## src/rtl/seq_unsigned_divider_4_if.sv

```systemverilog
// Handshake and result bundle for the sequential unsigned divider.
// The requester drives the master side, and the divider sits on the slave side.
interface seq_unsigned_divider_4_if #(
    parameter int N = 4
);
    logic             start;
    logic [2*N-1:0]   dividend;
    logic [N-1:0]     divisor;
    logic             busy;
    logic             done;
    logic [2*N-1:0]   quotient;
    logic [N-1:0]     remainder;
    logic             div_by_zero;

    modport master (
        output start, dividend, divisor,
        input  busy, done, quotient, remainder, div_by_zero
    );

    modport slave (
        input  start, dividend, divisor,
        output busy, done, quotient, remainder, div_by_zero
    );
endinterface

```

## src/rtl/seq_unsigned_divider_4.sv

```systemverilog
// Restoring divider: 2N-bit dividend by N-bit divisor, one quotient bit per clock, MSB first.
// The result registers change only on completion, so callers never see partial iterations.
module seq_unsigned_divider_4 #(
    parameter int N = 4
) (
    input  logic                  clk,
    input  logic                  rst,
    seq_unsigned_divider_4_if.slave bus
);
    localparam int W  = 2 * N;
    localparam int CW = $clog2(W);

    typedef enum logic [1:0] {IDLE, CALC, FIN} state_t;

    state_t         state_q;
    logic [CW-1:0]  cnt_q;
    logic [N-1:0]   prem_q;
    logic [N-1:0]   dvs_q;
    logic [W-1:0]   dvd_q;
    logic           busy_q;
    logic           done_q;
    logic           dbz_q;
    logic [W-1:0]   quo_q;
    logic [N-1:0]   rem_q;

    logic [N:0]     trial;
    logic           ge;
    logic [N-1:0]   prem_d;
    logic [W-1:0]   dvd_d;

    // The dividend register shifts left each step; its freed LSBs collect the quotient bits.
    always_comb begin
        trial  = {prem_q, dvd_q[W-1]};
        ge     = (trial >= {1'b0, dvs_q});
        prem_d = ge ? N'(trial - {1'b0, dvs_q}) : trial[N-1:0];
        dvd_d  = {dvd_q[W-2:0], ge};
    end

    always_ff @(posedge clk) begin
        if (rst) begin
            state_q <= IDLE;
            cnt_q   <= '0;
            prem_q  <= '0;
            dvs_q   <= '0;
            dvd_q   <= '0;
            busy_q  <= 1'b0;
            done_q  <= 1'b0;
            dbz_q   <= 1'b0;
            quo_q   <= '0;
            rem_q   <= '0;
        end else begin
            case (state_q)
                IDLE: begin
                    done_q <= 1'b0;
                    if (bus.start) begin
                        dvd_q <= bus.dividend;
                        dvs_q <= bus.divisor;
                        if (bus.divisor == '0) begin
                            state_q <= FIN;
                            done_q  <= 1'b1;
                            dbz_q   <= 1'b1;
                            quo_q   <= '1;
                            rem_q   <= '0;
                        end else begin
                            state_q <= CALC;
                            busy_q  <= 1'b1;
                            cnt_q   <= '0;
                            prem_q  <= '0;
                        end
                    end
                end
                CALC: begin
                    prem_q <= prem_d;
                    dvd_q  <= dvd_d;
                    cnt_q  <= cnt_q + 1'b1;
                    if (cnt_q == CW'(W - 1)) begin
                        state_q <= FIN;
                        busy_q  <= 1'b0;
                        done_q  <= 1'b1;
                        dbz_q   <= 1'b0;
                        quo_q   <= dvd_d;
                        rem_q   <= prem_d;
                    end
                end
                FIN: begin
                    state_q <= IDLE;
                    done_q  <= 1'b0;
                end
                default: begin
                    state_q <= IDLE;
                    busy_q  <= 1'b0;
                    done_q  <= 1'b0;
                end
            endcase
        end
    end

    assign bus.busy        = busy_q;
    assign bus.done        = done_q;
    assign bus.quotient    = quo_q;
    assign bus.remainder   = rem_q;
    assign bus.div_by_zero = dbz_q;
endmodule
```

## src/flat_wrapper.sv

```systemverilog
// flat-port wrapper written by rule: the top's interface ports become plain ports
module seq_unsigned_divider_4_flat 
#(
    parameter int N = 4
)
  (clk, rst, bus_start, bus_dividend, bus_divisor, bus_busy, bus_done, bus_quotient, bus_remainder, bus_div_by_zero);
  seq_unsigned_divider_4_if #(.N(N)) bus_i ();
  input  logic clk;
  input  logic rst;
  input wire logic [$bits(bus_i.start)-1:0] bus_start;
  input wire logic [$bits(bus_i.dividend)-1:0] bus_dividend;
  input wire logic [$bits(bus_i.divisor)-1:0] bus_divisor;
  output wire logic [$bits(bus_i.busy)-1:0] bus_busy;
  output wire logic [$bits(bus_i.done)-1:0] bus_done;
  output wire logic [$bits(bus_i.quotient)-1:0] bus_quotient;
  output wire logic [$bits(bus_i.remainder)-1:0] bus_remainder;
  output wire logic [$bits(bus_i.div_by_zero)-1:0] bus_div_by_zero;
  assign bus_i.start = bus_start;
  assign bus_i.dividend = bus_dividend;
  assign bus_i.divisor = bus_divisor;
  assign bus_busy = bus_i.busy;
  assign bus_done = bus_i.done;
  assign bus_quotient = bus_i.quotient;
  assign bus_remainder = bus_i.remainder;
  assign bus_div_by_zero = bus_i.div_by_zero;
  seq_unsigned_divider_4 #(.N(N)) u_core (.clk(clk), .rst(rst), .bus(bus_i));
endmodule
```

## config.mk

```make
export PLATFORM = asap7
export DESIGN_NAME = seq_unsigned_divider_4_flat
export DESIGN_NICKNAME = d
export VERILOG_FILES = /design/src/rtl/seq_unsigned_divider_4_if.sv /design/src/rtl/seq_unsigned_divider_4.sv /design/src/flat_wrapper.sv
export SDC_FILE = /design/constraint.sdc
export NUM_CORES = 1
export LEC_CHECK = 0
export BUFFER_PORTS_ARGS = -buffer_cell BUFx2_ASAP7_75t_R
export CAP_MARGIN = 30
export CORE_MARGIN = 1
export CORE_UTILIZATION = 25
export CORNER = WC
export DETAILED_ROUTE_END_ITERATION = 12
export GPL_ROUTABILITY_DRIVEN = 0
export HOLD_SLACK_MARGIN = 12.0
export PLACE_DENSITY_LB_ADDON = 0.15
export SLEW_MARGIN = 10
export SYNTH_ARGS = -nofsm -noshare
export SYNTH_HDL_FRONTEND = slang
export SYNTH_SLANG_ARGS = --single-unit
export TNS_END_PERCENT = 100
```

## constraint.sdc

```tcl
# times in ps, capacitances in fF
create_clock -name clk -period 389 [get_ports clk]
set_input_delay 116.7 -clock clk [delete_from_list [all_inputs] [get_ports clk]]
set_output_delay 116.7 -clock clk [all_outputs]
set_load 2 [all_outputs]
```

### After elaboration in Yosys (flattened, before gate mapping)

Cells that the tools add are included.

| operators by class | value |
|---|---|
| add/sub/neg operators | 2 |
| order comparisons | 1 |
| equal/unequal tests | 7 |
| muxes and demuxes | 32 |
| bitwise gates (word level) | 1 |
| reduce and logical (&&, ||, !) cells | 9 |

Operators by type and width:

| operator | count |
|---|---|
| 2-to-1 mux 8 bit | 4 |
| one-hot mux 8 bit (2 select lines) | 2 |
| 2-to-1 mux 4 bit | 6 |
| one-hot mux 4 bit (2 select lines) | 2 |
| 2-to-1 mux 1 bit | 8 |
| AND reduction 4 bit | 2 |
| 2-to-1 mux 2 bit | 3 |
| 2-to-1 mux 3 bit | 2 |
| one-hot mux 3 bit (2 select lines) | 1 |
| AND reduction 2 bit | 3 |
| >= comparator 5 x 4 -> 1 bit | 1 |
| logical NOT 4 bit | 1 |
| inequality test 2 x 1 -> 1 bit (second input constant) | 2 |
| inequality test 2 bit (second input constant) | 2 |
| one-hot mux 1 bit (2 select lines) | 2 |
| one-hot mux 2 bit (2 select lines) | 1 |
| subtractor 4 bit | 1 |
| adder 3 x 1 -> 3 bit (second input constant) | 1 |
| equality test 3 bit (second input constant) | 1 |
| one-hot mux 1 bit (3 select lines) | 1 |
| AND reduction 3 bit | 1 |
| equality test 2 x 1 -> 1 bit (second input constant) | 1 |
| equality test 2 bit (second input constant) | 1 |
| logical NOT 2 bit | 1 |
| 2 further kinds | 2 |

| storage, ports and cells | value |
|---|---|
| flip-flop bits (word level) | 36 |
| input port bits | 15 |
| output and inout bits | 15 |

### Logic depth before layout (Yosys ltp)

Gate-level depths: netlist (run 1).

| logic depth | value |
|---|---|
| depth in word-level cells | 4 |
| gate-level depth with buffers | 8 |
| mapped depth without buffers | 7 |

### Worst setup path after synthesis (run 1)

No wires, ideal clock.

| timing path | value |
|---|---|
| path type | input port to flip-flop |
| from | input bus_divisor[3] |
| to | register u_core.rem_q[3], in the netlist u_core.bus.remainder[3] |
| library setup time | 28.8 ps |
| arrival | 389.9 ps |
| required time | 360.2 ps |
| setup slack | -29.7 ps |
| stages on the path | 5 |
| cells stage by stage | OR4x1 -> OR3x1 -> NAND2x1 -> AND5x1 -> OA31x2 |

| between the ends | value |
|---|---|
| longest elaborated chain between the ends | 3 |

RTL lines:

| item | RTL line | text |
|---|---|---|
| start, declared | flat_wrapper.sv:12 | `input wire logic [$bits(bus_i.divisor)-1:0] bus_divisor;` |
| logical NOT 4 bit | seq_unsigned_divider_4.sv:58 | `if (bus.divisor == '0) begin` |
| inequality test 2 x 1 -> 1 bit (no line) | -- |  |
| AND reduction 4 bit (no line) | -- |  |
| end signal, assigned | seq_unsigned_divider_4.sv:82 | `rem_q <= prem_d;` |
| end, declared | seq_unsigned_divider_4.sv:24 | `logic [N-1:0] rem_q;` |

No other way between the ends.
A chain may end at the register's enable or synchronous reset.

### Final worst setup path (run 1)

| timing path | value |
|---|---|
| from | register u_core.dvs_q[0] |
| to | register u_core.rem_q[1], in the netlist u_core.bus.remainder[1] |

| between the ends | value |
|---|---|
| longest elaborated chain between the ends | 4 |
| elaborated cells between the ends (all ways) | 5 |
| classes of those cells | 1 x add/sub; 1 x order compare; 3 x mux |

RTL lines:

| item | RTL line | text |
|---|---|---|
| start, declared | seq_unsigned_divider_4.sv:18 | `logic [N-1:0] dvs_q;` |
| start signal, assigned | seq_unsigned_divider_4.sv:57 | `dvs_q <= bus.divisor;` |
| subtractor 4 bit or >= comparator 5 x 4 -> 1 bit (tied branches) | seq_unsigned_divider_4.sv:35, seq_unsigned_divider_4.sv:34 |  |
| 2-to-1 mux 4 bit (*) | seq_unsigned_divider_4.sv:35 | `prem_d = ge ? N'(trial - {1'b0, dvs_q}) : trial[N-1:0];` |
| 2-to-1 mux 4 bit (*) | seq_unsigned_divider_4.sv:76 | `if (cnt_q == CW'(W - 1)) begin` |
| one-hot mux 4 bit (2 select lines) (*) | seq_unsigned_divider_4.sv:52 | `case (state_q)` |

Mark *: on every way between the ends. The rest lies on a longest branch, timed or not. The select of a mux whose other input is x is not followed.

==> key figures, run 1 <==
STA
  – Final setup TNS: 0 ps
  – Layout Skew: about 7.9 ps
  – Hold Fails Final Rpt: 0
  – Tmin final: around 380 ps
  – Worst slew margin: 65.0%
  – Max Fclk: between 2000 and 3000 MHz
  – Setup violations, final: 0
  – Tcrit/Tclk final: 98.5%
  – Slew Limit Fails: 0
  – RSZ-0062 raised after global routing: yes
  – Worst Max-Slew Pin Slew: between 100 and 150 ps

GRT
  – GRT Total Usage: 4.95%
  – Grt ovf: 0
  – Pin count of the biggest net entering global routing: 18
  – First-pass GRT wire length: 953 um
  – Vias in the first global route: 1,990

Layout
  – Inserted Diodes: 0
  – Area grow syn2layout: 24.6%
  – Layout Nets: between 200 and 300
  – Layout cell share with drive strength beyond 1: between 40% and 50%
  – Fin area: about 34 um2

Worst setup path
  – Critical-path maximum fanout: 6
  – Crit path capture type: register
  – CP required: 450 ps
  – CP Class: register to register
  – Worst path arrival time: 444 ps
  – Crit start category: register

Worst hold path
  – Hold/Removal Path Class: input port to register

Detailed routing
  – Vias per cell: 5.73
  – Residual DRC count: 0
  – Routed via count: ~2k
  – WL per Instance: ~1.7 um
  – M2 Wirelength: 253 um
  – M3 routed WL: 281 um
  – 1st-iter DRT viols: 42
  – Total routed wirelength: 587 um
  – Pre-antenna DRT Iters: 3
  – Routed Antenna Nets: 0
  – Routed length on M4: approximately 25 um

Floorplanning
  – Die X: 12.4 um
  – Placement Rows: 38
  – Core Region: 106 um2
  – Die span in y: around 12 um
  – I/O pin count: 30
  – Starting Density: 25.5%
  – Die ar.: 154 um2

Synthesis
  – Post-synthesis sequential area ratio: 38.8%
  – Yosys Warn Count: 1
  – Syn Inst Count: around 220
  – Post-Syn Nets: between 200 and 250
  – Post-synth top area cell: DFFHQNx1
  – Mapped cell area: 27.1 um2
  – Yosys cell types: 32
  – Synth top area cells: DFFHQNx1, INVx1, OA211x2
  – Avg Synthesized Cell Area: ~0.13 um2
  – Synth top area share: 38.8%
  – #FFs+latches synth: 36

Clock tree
  – Hold buffers post-CTS: 0
  – CTS tree: built
  – Clk slew on worst S/H paths: 53 ps
  – Root buffer cell: BUFx2
  – Clock buffer depth: 2
  – Num CTS Buffers: 5
  – Sink Count: 36
  – Clock latency on the worst-skew pair: 81 ps
  – H-Tree Depth: 2

Flow run
  – Max Cap Viol: 0

Power
  – Pwr dens: around 5700 nW/um2
  – Leakage: between 300 and 400 nW
  – Peak supply drop: 1.58 mV

Status
  – Result of the run: finished, final reports clean

Placement
  – Port Buffers: 29
  – Hpwl dp: 444 um
  – DP Area: 32.7 um2
[cell type report]
type | instances | area [um2]
fill | 522 | 72.6
multi-input combinational | 123 | 13.5
sequential | 36 | 10.5
timing repair buffer | 67 | 4.99
tap | 76 | 2.22
inverter | 39 | 1.79
clock buffer | 7 | 0.642
clock inverter | 1 | 0.0729
[path summary, 6_finish.rpt]
path                   startpoint                 endpoint  slack [ps]  depth (start not counted)
setup / recovery  u_core.dvs_q[0]  u_core.bus.remainder[1]           6                          6
setup reg to reg  u_core.dvs_q[0]  u_core.bus.remainder[1]           6                          6
hold / removal                rst          u_core.cnt_q[0]          59                          2
hold reg to reg   u_core.dvd_q[2]          u_core.dvd_q[3]          84                          1
[cells by family (layout without fill, tap and decap cells)]
logic type	count (synthesis)	in the layout	synth area share [%]
flip-flops	36	36	38.8
AO/OA/AOI/OAI	66	66	29.7
adder cells (fa/ha/maj)	1	1	0.753
XOR/XNOR	3	3	1.88
AND/OR/NAND/NOR	53	53	17.7
buffers and inverters	56	114	11.2
[placed cells by master, fill, tap and decap left out]
cell type  Yosys  layout
AO221x2        1       1
OR4x1          1       1
OA222x2        1       1
AND3x1        10      10
AO21x1        14      14
OA211x2       11      11
AND5x1         2       2
AOI21x1        3       3
OAI21x1        1       1
OA21x2        10      10
AO22x1         2       2
BUFx10         0       1
NOR3x1         1       1
INVx1         36      34
INVx3          1       2
XNOR2x1        1       1
OA31x2         1       1
OR2x2          1       1
AOI211x1       7       7
DFFHQNx1      36      36
XNOR2x2        1       1
OR3x1          5       5
XOR2x1         1       1
AO221x1        8       8
AND2x2        12      12
NOR2x1         9       9
NAND2x1       12      12
BUFx2         14      66
INVx2          2       4
BUFx3          3       7
FAx1           1       1
AO32x1         6       6
OA22x2         1       1
[through the flow]
| stage | utilization, % | setup slack, ps | hold slack [ps] | power (mW) | instances |
|---|---|---|---|---|---|
| 4_1_cts | 31.5 | 1.57 | 54.9 | 0.193 | 346 |
| 3_3_place_gp | 30.7 | -39.1 | 92.6 | 0.144 | 337 |
| 6_report | 31.7 | 6.00 | 59.4 | 0.192 | 349 |
| 2_1_floorplan | - | -29.5 | 85.9 | 0.132 | 215 |
| 5_1_grt | 31.7 | -2.92 | 54.9 | 0.199 | 349 |
| 3_5_place_dp | 30.7 | -44.8 | 92.1 | 0.143 | 337 |
[metal layers]
metal | share of wire [%] | vias up | GRT usage (%)
M3 | 48 | 58 | 9.57
M5 | 4.4 | 0 | 1.96
M7 | 0 | - | 0
M1 | - | 842 | -
M4 | 4.3 | 26 | 1.47
M6 | 0 | 0 | 0
M2 | 43 | 1075 | 11.2
[where the power goes]
part,switching [mW],total (mW),internal [mW]
clock network,0.0299,0.0514,0.0215
logic,0.0218,0.0450,0.0228
registers,0.00330,0.0952,0.0918
total,0.0550,0.192,0.136
[sequential cells by signal, indices dropped and copies added, names as in the netlist]
register	flops
u_core.bus.quotient	8
u_core.dvd_q	8
u_core.bus.remainder	4
u_core.dvs_q	4
u_core.prem_q	4
u_core.cnt_q	3
u_core.state_q	2
u_core.bus.busy	1
u_core.bus.div_by_zero	1
u_core.bus.done	1
[cells in the mapped netlist (all sizes together)]
library cell,number
AND5,2
INV,39
XNOR2,2
AO21,14
NOR3,1
AO32,6
DFFHQN,36
OR4,1
OA211,11
OA21,10
OA222,1
AND2,12
NAND2,12
AO22,2
FA,1
OR3,5
AOI211,7
AO221,9
XOR2,1
OA31,1
OAI21,1
OA22,1
AOI21,3
OR2,1
BUF,17
AND3,10
NOR2,9
[worst max-delay path: stages, from the launching register on]
cell,delay (ps)
DFFHQNx1,96
INVx2,25
AND3x1,51
AO221x2,68
AND5x1,65
AO221x1,31
AND2x2,29
[timing repair]
item	in CTS	in global routing
pin swaps	0	7
setup buffers	1	3
resized for setup	1	2
setup endpoints to repair	4	6
Note: power is estimated with default switching activity, not from simulation.
==> inputs of run 2 (changes only) <==
--- a/config.mk
+++ b/config.mk
@@ -13,7 +13,7 @@
 export DETAILED_ROUTE_END_ITERATION = 12
 export GPL_ROUTABILITY_DRIVEN = 0
 export HOLD_SLACK_MARGIN = 12.0
-export PLACE_DENSITY_LB_ADDON = 0.15
+export PLACE_DENSITY = 0.48
 export SLEW_MARGIN = 10
 export SYNTH_ARGS = -nofsm -noshare
 export SYNTH_HDL_FRONTEND = slang
==> constraint.sdc (replaced) <==
# times in ps, capacitances in fF
create_clock -name clk -period 389 [get_ports clk]
set_input_delay 19.45 -clock clk [delete_from_list [all_inputs] [get_ports clk]]
set_output_delay 19.45 -clock clk [all_outputs]
set_load 2 [all_outputs]
==> run 2 against run 1 <==
Flip-flop and latch count unchanged. Hold slack got worse by 38 ps. Critical path depth stayed put. Critical path type unchanged. Largest cell class unchanged. Highest routed layer unchanged.
==> key figures, run 2 (same netlist as run 1, synthesis figures left out) <==
Status
  – Result of the run: finished, final reports clean

Placement
  – Hpwl dp: about 430 um
  – DP Area: 31.4 um2
  – Placed Cells: 320
  – Port Buffers: 29
  – DP Worst Slack: 14.8 ps

Layout
  – Layout cell share with drive strength beyond 1: 44.4%
  – Final non-filler cell total: 355
  – Layout Nets: 294
  – Seq. cell area: 10.5 um2
  – Fin util: 32.5%
  – Fillers: 531
  – Area of the multi-input gates: 13.6 um2
  – Commonest cells after routing, fill and taps aside: BUFx2, DFFHQNx1, INVx1
  – Commonest non-fill, non-tap cell in the layout: BUFx2
  – Fin area: 34.5 um2
  – Area grow syn2layout: 27.4%
  – Inserted Diodes: 0

GRT
  – Vias in the first global route: 1,941
  – Grt ovf: 0
  – GRT Total Usage: 4.63%
  – First-pass GRT wire length: 899 um
  – Pin count of the biggest net entering global routing: 21

Floorplanning
  – Die ar.: 154 um2
  – Die span in y: 12.4 um
  – Core Region: 106 um2
  – Die X: about 12 um
  – Starting Density: 25.5%
  – I/O pin count: 30
  – Placement Rows: 38

Flow run
  – Max Cap Viol: 0

Worst setup path
  – RR Startpoint: u_core.state_q[1]
  – Slowest cell on crit path: DFFHQNx1
  – R2R Path End: u_core.bus.remainder[1]
  – Critical-path maximum fanout: 8
  – Crit path cell chain: BUFx2 -> NAND2x1 -> OR2x2 -> AND2x2 -> AO221x1 -> AND2x2
  – Worst path arrival time: 439 ps
  – Crit path capture type: register
  – CP Class: register to register
  – R2R Setup Slk: 9 ps
  – Crit-path max cell delay: 109 ps
  – CP required: 449 ps
  – Reg2Reg Depth: 6
  – Crit start category: register
  – Crit-path most repeated cell: AND2x2

Power
  – Leakage: about 400 nW
  – Switching pwr: ~56 uW
  – Comb pwr share: a little over a fifth
  – Pwr dens: 6130 nW/um2
  – Sw Ratio: roughly a quarter
  – Sequential Power Share: 45.1%
  – Clock network fraction of total power: 33.3%
  – P_int: 155 uW
  – Peak supply drop: 2.51 mV

Worst hold path
  – Hold Path Depth: 5
  – Worst hold path endpoint: u_core.dvd_q[2]
  – Hold/Removal Path Class: input port to register
  – Hold_sp: bus_dividend[2]

Detailed routing
  – WL per Instance: 1.60 um
  – Pre-antenna DRT Iters: 3
  – Vias per cell: 5.77
  – 1st-iter DRT viols: 52
  – Routed Antenna Nets: 0
  – Total routed wirelength: about 570 um
  – Routed via count: 2,050
  – Residual DRC count: 0

Clock tree
  – Clk slew on worst S/H paths: 57 ps
  – Sink Count: 36
  – Clock latency on the worst-skew pair: 80 ps
  – Num CTS Buffers: 5
  – Root buffer cell: BUFx2
  – CTS tree: built
  – Clock buffer depth: 2
  – H-Tree Depth: 2

STA
  – Setup violations, final: 0
  – Hold Fails Final Rpt: 0
  – Tcrit/Tclk final: a little over nine tenths
  – Slew Limit Fails: 0
  – Layout Skew: 7.56 ps
  – RSZ-0062 raised after global routing: yes
  – Max Fclk: 2630 MHz
  – Worst slew margin: 71.5%
  – Final setup TNS: 0 ps
  – Worst Max-Slew Pin Slew: slightly above 90 ps
  – Tmin final: 380 ps
  – Setup ws final: 9.18 ps
[run 2: cell count changes in the layout (fill, tap and decap cells not counted)]
| cell | change |
|---|---|
| INVx2 | -1 |
| BUFx3 | -5 |
| AND2x2 | -1 |
| AND2x4 | +1 |
| INVx1 | +1 |
| BUFx2 | +10 |
| BUFx24 | +1 |
[run 2: critical path: cells and delay by family (launching register included)]
family / cells / cell delay, ps
buffers and inverters: 1 / 48
AOI/OAI and AO/OA: 1 / 46
DFF: 1 / 109
and+or+nand+nor: 4 / 157
[run 2: final cells by class]
type                            instances  share of cell area [%]
Clock buffer                            7                    2.91
Clock inverter                          1                   0.211
Inverter                               39                    5.15
Multi-Input combinational cell        123                    39.4
Sequential cell                        36                    30.4
Tap cell                               76                    6.42
Timing Repair Buffer                   73                    15.5
[run 2: power groups by stage]
stage | clock network [mW] | logic [mW] | registers [mW]
floorplan | 0 | 0.0333 | 0.0993
detailed placement | 0 | 0.0416 | 0.0990
global placement | 0 | 0.0417 | 0.0991
global route | 0.0760 | 0.0482 | 0.0958
CTS | 0.0722 | 0.0445 | 0.0953
finish | 0.0704 | 0.0457 | 0.0953
[run 2: worst max-delay path by stage]
| stage | startpoint | to | slack [ps] | cells after the start |
|---|---|---|---|---|
| after global placement | u_core.dvs_q[0] | u_core.bus.remainder[2] | 15 | 7 |
| after global routing | u_core.dvd_q[7] | u_core.prem_q[2] | -3 | 6 |
| after floorplan | u_core.state_q[0] | u_core.bus.remainder[3] | -21 | 6 |
| after CTS | u_core.dvs_q[0] | u_core.bus.remainder[1] | 2 | 6 |
| final | u_core.state_q[1] | u_core.bus.remainder[1] | 9 | 6 |
| after detailed placement | u_core.dvs_q[0] | u_core.bus.remainder[1] | 15 | 6 |
[run 2: metal layers]
metal	global-route usage [%]	up-vias	routed length, um
M7	0	-	0
M6	0	0	0
M5	1.52	0	19
M4	1.29	26	31
M3	9.17	75	274
M2	10.6	1095	241
M1	-	854	-
[run 2: per-stage QoR]
stage	hold slack, ps	total power [mW]
floorplan	52.2	0.133
global placement	62.5	0.141
detailed placement	62.9	0.141
CTS	12.2	0.212
global route	15.6	0.220
finish	21.7	0.211
[run 2: what timing repair did]
action,CTS,global route
setup endpoints to repair,0,7
endpoints found under the hold margin,14,2
gates resized for setup,0,2
hold buffers,21,2
setup buffers,0,4
==> inputs of run 3 (changes only) <==
--- a/config.mk
+++ b/config.mk
@@ -12,6 +12,7 @@
 export CORNER = WC
 export DETAILED_ROUTE_END_ITERATION = 12
 export GPL_ROUTABILITY_DRIVEN = 0
+export GPL_TIMING_DRIVEN = 0
 export HOLD_SLACK_MARGIN = 12.0
 export PLACE_DENSITY = 0.48
 export SLEW_MARGIN = 10
==> constraint.sdc (replaced) <==
# times in ps, capacitances in fF
create_clock -name clk -period 389 [get_ports clk]
set_input_delay 38.9 -clock clk [delete_from_list [all_inputs] [get_ports clk]]
set_output_delay 38.9 -clock clk [all_outputs]
set_load 2 [all_outputs]
==> run 3 against run 2 <==
The flow now finishes with violations (setup timing). Largest power group unchanged. Critical path type unchanged. Via count shrank 1.4%. Worst setup slack lost 11 ps. Sequential share of layout area is essentially flat. First-iteration DRC count decreased by 15%. Combinational power is 6.6% higher.
==> key figures, run 3 (same netlist as run 1, synthesis figures left out) <==
STA
  – Tcrit/Tclk final: 100%
  – Setup ws final: -1.89 ps
  – Tmin final: 391 ps
  – Worst slew margin: 70.6%
  – Final setup TNS: -1.89 ps
  – Hold Fails Final Rpt: 0
  – RSZ-0062 raised after global routing: yes
  – Setup violations, final: 1
  – Max Fclk: between 2000 and 3000 MHz
  – Slew Limit Fails: 0
  – Layout Skew: between 8 and 9 ps
  – Worst Max-Slew Pin Slew: 94.1 ps

Worst setup path
  – CP Launch Point: u_core.prem_q[1]
  – R2R Setup Slk: -2 ps
  – Crit path capture type: register
  – Reg2Reg Depth: 7
  – RR Startpoint: u_core.prem_q[1]
  – CP required: between 400 and 500 ps
  – Critical-path maximum fanout: 5
  – Worst path arrival time: 450 ps
  – CP endpoint: u_core.dvd_q[0]
  – R2R Path End: u_core.dvd_q[0]
  – CP Class: register to register
  – Crit start category: register

GRT
  – First-pass GRT wire length: 902 um
  – Pin count of the biggest net entering global routing: 13
  – Vias in the first global route: 1,888
  – GRT Total Usage: between 4 and 5%
  – Grt ovf: 0
  – Layer with the highest usage: M2
  – GR Util M3: 8.91%
  – GR Util M4: 1.37%
  – Grt M2 use: 10.7%

Clock tree
  – H-Tree Depth: 2
  – Clock buffer depth: 2
  – Num CTS Buffers: 5
  – Root buffer cell: BUFx2
  – Sink Count: 36
  – Clk slew on worst S/H paths: 54 ps
  – CTS tree: built
  – Clock latency on the worst-skew pair: ~80 ps

Detailed routing
  – WL per Instance: 1.64 um
  – 1st-iter DRT viols: 44
  – Pre-antenna DRT Iters: 3
  – Total routed wirelength: 569 um
  – Vias per cell: 5.81
  – Routed via count: 2,022
  – Routed Antenna Nets: 0
  – Residual DRC count: 0

Worst hold path
  – Hold/Removal Path Class: input port to register
  – Hold_sp: bus_dividend[5]

Status
  – Failing checks: setup timing
  – Result of the run: complete, but fails checks

Floorplanning
  – Placement Rows: 38
  – Die span in y: 12.4 um
  – I/O pin count: 30
  – Core Region: 106 um2
  – Die ar.: 154 um2
  – Starting Density: about a quarter
  – Die X: around 12 um

Layout
  – Layout cell share with drive strength beyond 1: 45.2%
  – Commonest non-fill, non-tap cell in the layout: BUFx2
  – Inserted Diodes: 0
  – Commonest cells after routing, fill and taps aside: BUFx2, DFFHQNx1, INVx1
  – Seq. cell area: roughly 10 um2
  – Fin area: 34.6 um2
  – Area of the multi-input gates: 13.9 um2
  – Layout Nets: about 290
  – Fillers: around 530
  – Area grow syn2layout: 27.6%

Placement
  – DP Area: 31.5 um2
  – Hpwl dp: 433 um
  – Port Buffers: 29

Power
  – Peak supply drop: 1.52 mV
  – Pwr dens: 6190 nW/um2
  – Leakage: 420 nW

Flow run
  – Max Cap Viol: 0
-- run 3: cell count changes in the layout (fill, tap and decap cells not counted), sizes merged --
cell  change
BUF       -7
-- run 3: power breakdown --
group / total (mW) / internal [mW] / switching (mW)
logic: 0.0487 / 0.0256 / 0.0228
registers: 0.0954 / 0.0918 / 0.00347
clock network: 0.0698 / 0.0397 / 0.0301
total: 0.214 / 0.157 / 0.0564
-- run 3: cell type report --
type                            instances  share of cell area, %
Inverter                               39                   5.19
Timing Repair Buffer                   53                   11.5
Multi-Input combinational cell        123                   40.1
Clock inverter                          1                  0.211
Buffer                                 13                   3.29
Sequential cell                        36                   30.4
Tap cell                               76                   6.41
Clock buffer                            7                   2.91
-- run 3: critical path, cell delays in order (launching register included) --
cell and delay [ps]:
DFFHQNx1 97, BUFx3 43, AO22x2 40, AO221x2 66
BUFx6f 35, AND2x4 29, OA222x2 46, NOR2x1 15
-- run 3: how the worst min path moves through the flow --
stage / endpoint / slack, ps / cells past startpoint
floorplan: u_core.dvd_q[0] / 72 / 3
global placement: u_core.dvd_q[2] / 92 / 1
detailed placement: u_core.dvd_q[2] / 92 / 1
CTS: u_core.dvd_q[2] / 14 / 4
global route: u_core.dvd_q[5] / 12 / 4
finish: u_core.dvd_q[5] / 19 / 4
-- run 3: repair_timing --
item	CTS	global route
setup endpoints to repair	23	8
hold endpoints to repair	2	3
setup buffers	11	8
hold buffers	2	3
pin swaps	10	7
gates resized for setup	6	8
-- run 3: metal layers --
layer / wire length (um) / up-vias
M7: 0 / -
M5: 25 / 0
M3: 270 / 73
M4: 31 / 28
M2: 243 / 1081
M6: 0 / 0
M1: - / 840
-- run 3: stage by stage --
stage / power [mW] / instances / hold slack, ps / worst slack, ps / utilization (%)
floorplan: 0.133 / 215 / 71.7 / -21.1 / -
global placement: 0.140 / 320 / 92.2 / -60.8 / 29.6
detailed placement: 0.141 / 320 / 92.3 / -62.9 / 29.6
CTS: 0.212 / 337 / 13.7 / -3.09 / 31.4
global route: 0.222 / 348 / 12.0 / -7.20 / 32.5
finish: 0.214 / 348 / 18.7 / -1.89 / 32.5
